<file path="config.mk">
export PLATFORM = ihp-sg13g2
export DESIGN_NAME = scan_decoder
export DESIGN_NICKNAME = d
export VERILOG_FILES = /design/src/rtl/scan_decoder.sv
export SDC_FILE = /design/constraint.sdc
export NUM_CORES = 1
export LEC_CHECK = 0
export ABC_AREA = 1
export BUFFER_PORTS_ARGS = -buffer_cell sg13g2_buf_4
export CAP_MARGIN = 20
export CORE_ASPECT_RATIO = 0.8
export CORE_MARGIN = 24
export CORE_UTILIZATION = 53
export DETAILED_ROUTE_END_ITERATION = 8
export PLACE_DENSITY = 0.8
export SLEW_MARGIN = 20
export SYNTH_ARGS = -nofsm -noshare
export SYNTH_HDL_FRONTEND = slang
export SYNTH_SLANG_ARGS = --single-unit
</file>
<file path="constraint.sdc">
create_clock -name clk_i -period 1.8 [get_ports clk_i]
set_input_delay 0.09 -clock clk_i [delete_from_list [all_inputs] [get_ports clk_i]]
set_output_delay 0.09 -clock clk_i [all_outputs]
set_load 0.1 [all_outputs]
</file>
<file path="src/rtl/scan_decoder.sv">
// scan_decoder: registered 1-of-2^SEL_W active-low decoder with G1/G2A_N/G2B_N
// enables and an auto-scan mode for multiplexed digit / LED-row driving.
//
// Ports:
//   clk_i     system clock, rising edge
//   rst_i     synchronous reset, active-high, overrides everything
//   g1_i      enable, active-high
//   g2a_n_i   enable, active-low
//   g2b_n_i   enable, active-low
//   mode_i    0 = direct decode of sel_i, 1 = auto-scan 0..last_i
//   sel_i     index used in direct mode
//   div_i     scan step period is div_i+1 clock cycles
//   last_i    highest scanned index; scan wraps to 0 after it
//   y_n_o     decoded outputs, active-low, at most one bit low
//   idx_o     index currently driven
//   valid_o   registered enable; high when one y_n_o bit is low
//   wrap_o    one-cycle pulse coincident with the scan index returning to 0
module scan_decoder #(
    parameter int unsigned SEL_W = 3,
    parameter int unsigned DIV_W = 16
) (
    input  logic                  clk_i,
    input  logic                  rst_i,
    input  logic                  g1_i,
    input  logic                  g2a_n_i,
    input  logic                  g2b_n_i,
    input  logic                  mode_i,
    input  logic [SEL_W-1:0]      sel_i,
    input  logic [DIV_W-1:0]      div_i,
    input  logic [SEL_W-1:0]      last_i,
    output logic [2**SEL_W-1:0]   y_n_o,
    output logic [SEL_W-1:0]      idx_o,
    output logic                  valid_o,
    output logic                  wrap_o
);

    localparam int unsigned OUTS = 2**SEL_W;

    logic [OUTS-1:0]  y_n_d,   y_n_q;
    logic [SEL_W-1:0] idx_d,   idx_q;
    logic             valid_d, valid_q;
    logic             wrap_d,  wrap_q;
    logic [DIV_W-1:0] cnt_d,   cnt_q;

    logic en;
    logic tick;

    assign en   = g1_i & ~g2a_n_i & ~g2b_n_i;
    // Equality, not >=: if div_i drops below cnt_q the counter rolls over
    // through its maximum without ticking.
    assign tick = (cnt_q == div_i);

    always_comb begin
        cnt_d   = cnt_q;
        idx_d   = idx_q;
        valid_d = 1'b0;
        wrap_d  = 1'b0;

        if (en) begin
            valid_d = 1'b1;
            if (!mode_i) begin
                idx_d = sel_i;
                cnt_d = '0;
            end else if (tick) begin
                cnt_d = '0;
                // >= so that lowering last_i below idx_q wraps on the next tick
                if (idx_q >= last_i) begin
                    idx_d  = '0;
                    wrap_d = 1'b1;
                end else begin
                    idx_d = idx_q + 1'b1;
                end
            end else begin
                cnt_d = cnt_q + 1'b1;
            end
        end
        // When disabled idx and the divider freeze so a scan resumes seamlessly.

        y_n_d = valid_d ? ~(OUTS'(1) << idx_d) : '1;
    end

    always_ff @(posedge clk_i) begin
        if (rst_i) begin
            y_n_q   <= '1;
            idx_q   <= '0;
            valid_q <= 1'b0;
            wrap_q  <= 1'b0;
            cnt_q   <= '0;
        end else begin
            y_n_q   <= y_n_d;
            idx_q   <= idx_d;
            valid_q <= valid_d;
            wrap_q  <= wrap_d;
            cnt_q   <= cnt_d;
        end
    end

    assign y_n_o   = y_n_q;
    assign idx_o   = idx_q;
    assign valid_o = valid_q;
    assign wrap_o  = wrap_q;

endmodule

</file>
==> results.py <==
metrics = {
    "run_status": {
        "run_status": "completed",
    },
    "sta": {
        "skew_ns": 0.00298,
        "setup_viol": 0,
        "drv_fanout": 0,
        "report.final.hold_viol_count": 0,
        "fmaxAchievable_mhz": 626,
        "final_critical_period_ns": 1.60,
        "max-slew-margin-rel_pct": 90.3,
        "finalMaxSlewViolations": 0,
        "worstMarginPinSlew_ns": 0.243,
        "grt_setup_unrepaired": "no",
        "totalNegativeSetupSlack_ns": 0,
        "min_period_over_period_pct": 88.7,
    },
    "placement": {
        "placedCellCount": 258,
        "port_buffers": 40,
        "gp_congestion": 0.500,
        "dp_hpwl_mm": 4.39,
    },
    "synthesis": {
        "yosysUniqueCellTypes": 19,
        "synth_area_leader_cell": "dfrbpq_1",
        "synth.area.top_cells": "dfrbpq_1 (51%), nor2_1 (8.9%), xnor2_1 (6.8%), nand2_1 (6.5%), inv_1 (5.9%)",
        "syn_area_per_cell_um2": 14.7,
        "synth_largest_type_area_fraction_pct": 51.2,
        "ys_seq_area_share_pct": 51.2,
        "syn_area_mm2": 0.00277,
        "yosys_warnings": 1,
        "ys_seq_elements": 29,
        "syn-instance-count": 189,
    },
    "critical_path": {
        "crit_start": "cnt_q[1]$_SDFFE_PP0P_",
        "critical_path_start_end_classification": "reg -> reg",
        "critPathMaxFanout": 4,
        "crit_path_cell_trace": "nand2_1, nor2b_1, nand3_1, nor3_2, nand4_1, nor3_2, nand2_2, nor2b_2, nand3_1, nor2b_1",
        "critical-path-slowest-cell": "nand4_1",
        "critical-path-max-stage-delay_ns": 0.25,
        "r2r_start": "cnt_q[1]$_SDFFE_PP0P_",
        "start_kind": "flip-flop",
        "crit_required_ns": 1.90,
        "crit_path_end_kind": "flip-flop",
        "worstPathArrival_ns": 1.70,
    },
    "final_layout": {
        "final_layout_size_suffix_gt1_share_pct": 20.0,
        "commonest_non_fill_non_tap_cells_in_the_layout": "buf_4 (49), nor2_1 (34), inv_1 (33)",
        "final_cell_count_without_fillers": 270,
        "multi_input_area_mm2": 0.00118,
        "most_common_cell_after_layout_fill_and_taps_aside": "buf_4",
        "synthToLayoutAreaGrowth_pct": 33.8,
        "nFillCells": 219,
        "area.sequential_mm2": 0.00142,
        "insertedDiodeCount": 0,
        "finalNetCount": 297,
    },
    "clock_tree": {
        "buffer_levels_on_the_longest_clock_path": 2,
        "clock_sinks": 29,
        "cts_root_buf": "buf_4",
        "cts.hold.buffers_added": 0,
        "post_cts_resized": 0,
        "htree_levels": 3,
        "cts_inserted_buffers": 9,
        "tritoncts": "done",
        "post-cts-setup-buffers": 0,
        "clk_pin_slew_ns": 0.04,
        "skew_pair_late_insertion_delay_ns": 0.21,
    },
    "route": {
        "metal3_length_mm": 2.52,
        "vias": 1330,
        "vias_per_cell": 4.93,
        "route.antenna.remaining_nets": 0,
        "metal4_wirelength_um": 55,
        "drt_wl_total_mm": 5.30,
        "detailedRoute.firstIterationViolations": 63,
        "detailed_routing_wirelength_on_metal2_mm": 2.71,
        "drc": 0,
        "drt-pass1-iter-count": 4,
        "wl_per_cell_um": 19.6,
    },
    "pwr": {
        "p_leak_nw": 93.6,
        "power.density_cell_area_mw_per_mm2": 351,
        "vdd_drop_max_mv": 2.46,
    },
    "worst_hold_path": {
        "hold_path.class": "in -> reg",
        "hold_path_startpoint": "rst_i",
    },
    "global_route": {
        "track_usage_pct": 5.37,
        "pin_count_of_the_biggest_net_entering_global_routing": 9,
        "number_of_antenna_violations_at_the_first_check_in_global_routing": 0,
        "grt_first_pass_wirelength_mm": 8.35,
        "grt_pass1_vias": 1429,
        "grt_remaining_overflow": 0,
    },
    "floorplan": {
        "dieWidth_um": 129,
        "die-area_mm2": 0.0145,
        "num_rows": 16,
        "tapCellCount": 0,
        "die_h_um": 113,
        "num_io_pins": 41,
        "fp.coreArea_mm2": 0.00488,
        "starting_density_pct": 56.9,
    },
    "run": {
        "drv.max_cap_violation_count": 0,
    },
}
-- final cells by class --
| type | instances | area share [%] |
|---|---|---|
| sequential | 29 | 38.3 |
| multi-input combinational | 128 | 31.7 |
| timing repair buffer | 42 | 16.0 |
| tie | 29 | 5.67 |
| inverter | 30 | 4.40 |
| clock buffer | 9 | 3.52 |
| clock inverter | 3 | 0.440 |
-- registers in the layout (all words and copies together) (netlist names) --
signal   count
cnt_q       16
y_n_o        8
wrap_o       1
valid_o      1
idx_o        3
-- kinds of logic after synthesis --
kind of cell	after synthesis	share of synthesized area, %
XOR/XNOR	13	6.80
AND/OR/NAND/NOR	97	29.3
buffers and inverters	31	6.15
other	1	0.262
AO/OA/AOI/OAI	18	6.27
flip-flops	29	51.2
-- through the flow --
stage | total power [mW] | worst slack, ns | instance area, um2 | util, % | hold WS [ns]
2_1_floorplan | 0.921 | 0.350 | 2980 | - | 0.143
3_3_place_gp | 0.971 | 0.249 | 3570 | 73.1 | 0.246
3_5_place_dp | 0.972 | 0.239 | 3570 | 73.1 | 0.249
4_1_cts | 1.31 | 0.208 | 3710 | 76.1 | 0.0244
5_1_grt | 1.35 | 0.00697 | 3710 | 76.1 | 0.0179
6_report | 1.30 | 0.203 | 3710 | 76.1 | 0.0288
-- layer usage --
layer	up-vias	track usage [%]	part of all wire [%]
Metal1	758	-	-
Metal2	557	12.3	51
Metal3	15	9.48	48
Metal4	0	0	1.0
Metal5	-	0	0
-- final timing paths --
| check | endpoint | slack [ns] | depth (start not counted) |
|---|---|---|---|
| worst min register to register | cnt_q[14]$_SDFFE_PP0P_ | 0.32 | 2 |
| worst max-delay path | cnt_q[15]$_SDFFE_PP0P_ | 0.20 | 10 |
| worst max register to register | cnt_q[15]$_SDFFE_PP0P_ | 0.20 | 10 |
| worst min-delay path | idx_o[0]$_SDFF_PP0_ | 0.03 | 2 |
-- worst max-delay path, delay by kind of cell, from the launching register on --
kind / cells / cell delay, ns
flip-flops: 1 / 0.23
AND/OR/NAND/NOR: 10 / 1.25
-- power by group --
group	total, mW	switching [mW]	internal, mW
clock network	0.337	0.150	0.187
logic	0.107	0.0589	0.0485
registers	0.857	0.00362	0.853
total	1.30	0.212	1.09
-- synth_stat cells, drive strengths merged --
library cell  instances
xnor2                13
nor2                 34
nand3                 5
buf                   1
nor2b                 7
nor3                 15
inv                  30
nand4                 6
a21oi                 8
dfrbpq               29
tiehi                 1
nand2b                3
nor4                  1
o21ai                 4
nand2                26
a22oi                 6
(Power assumes the default switching activity.)
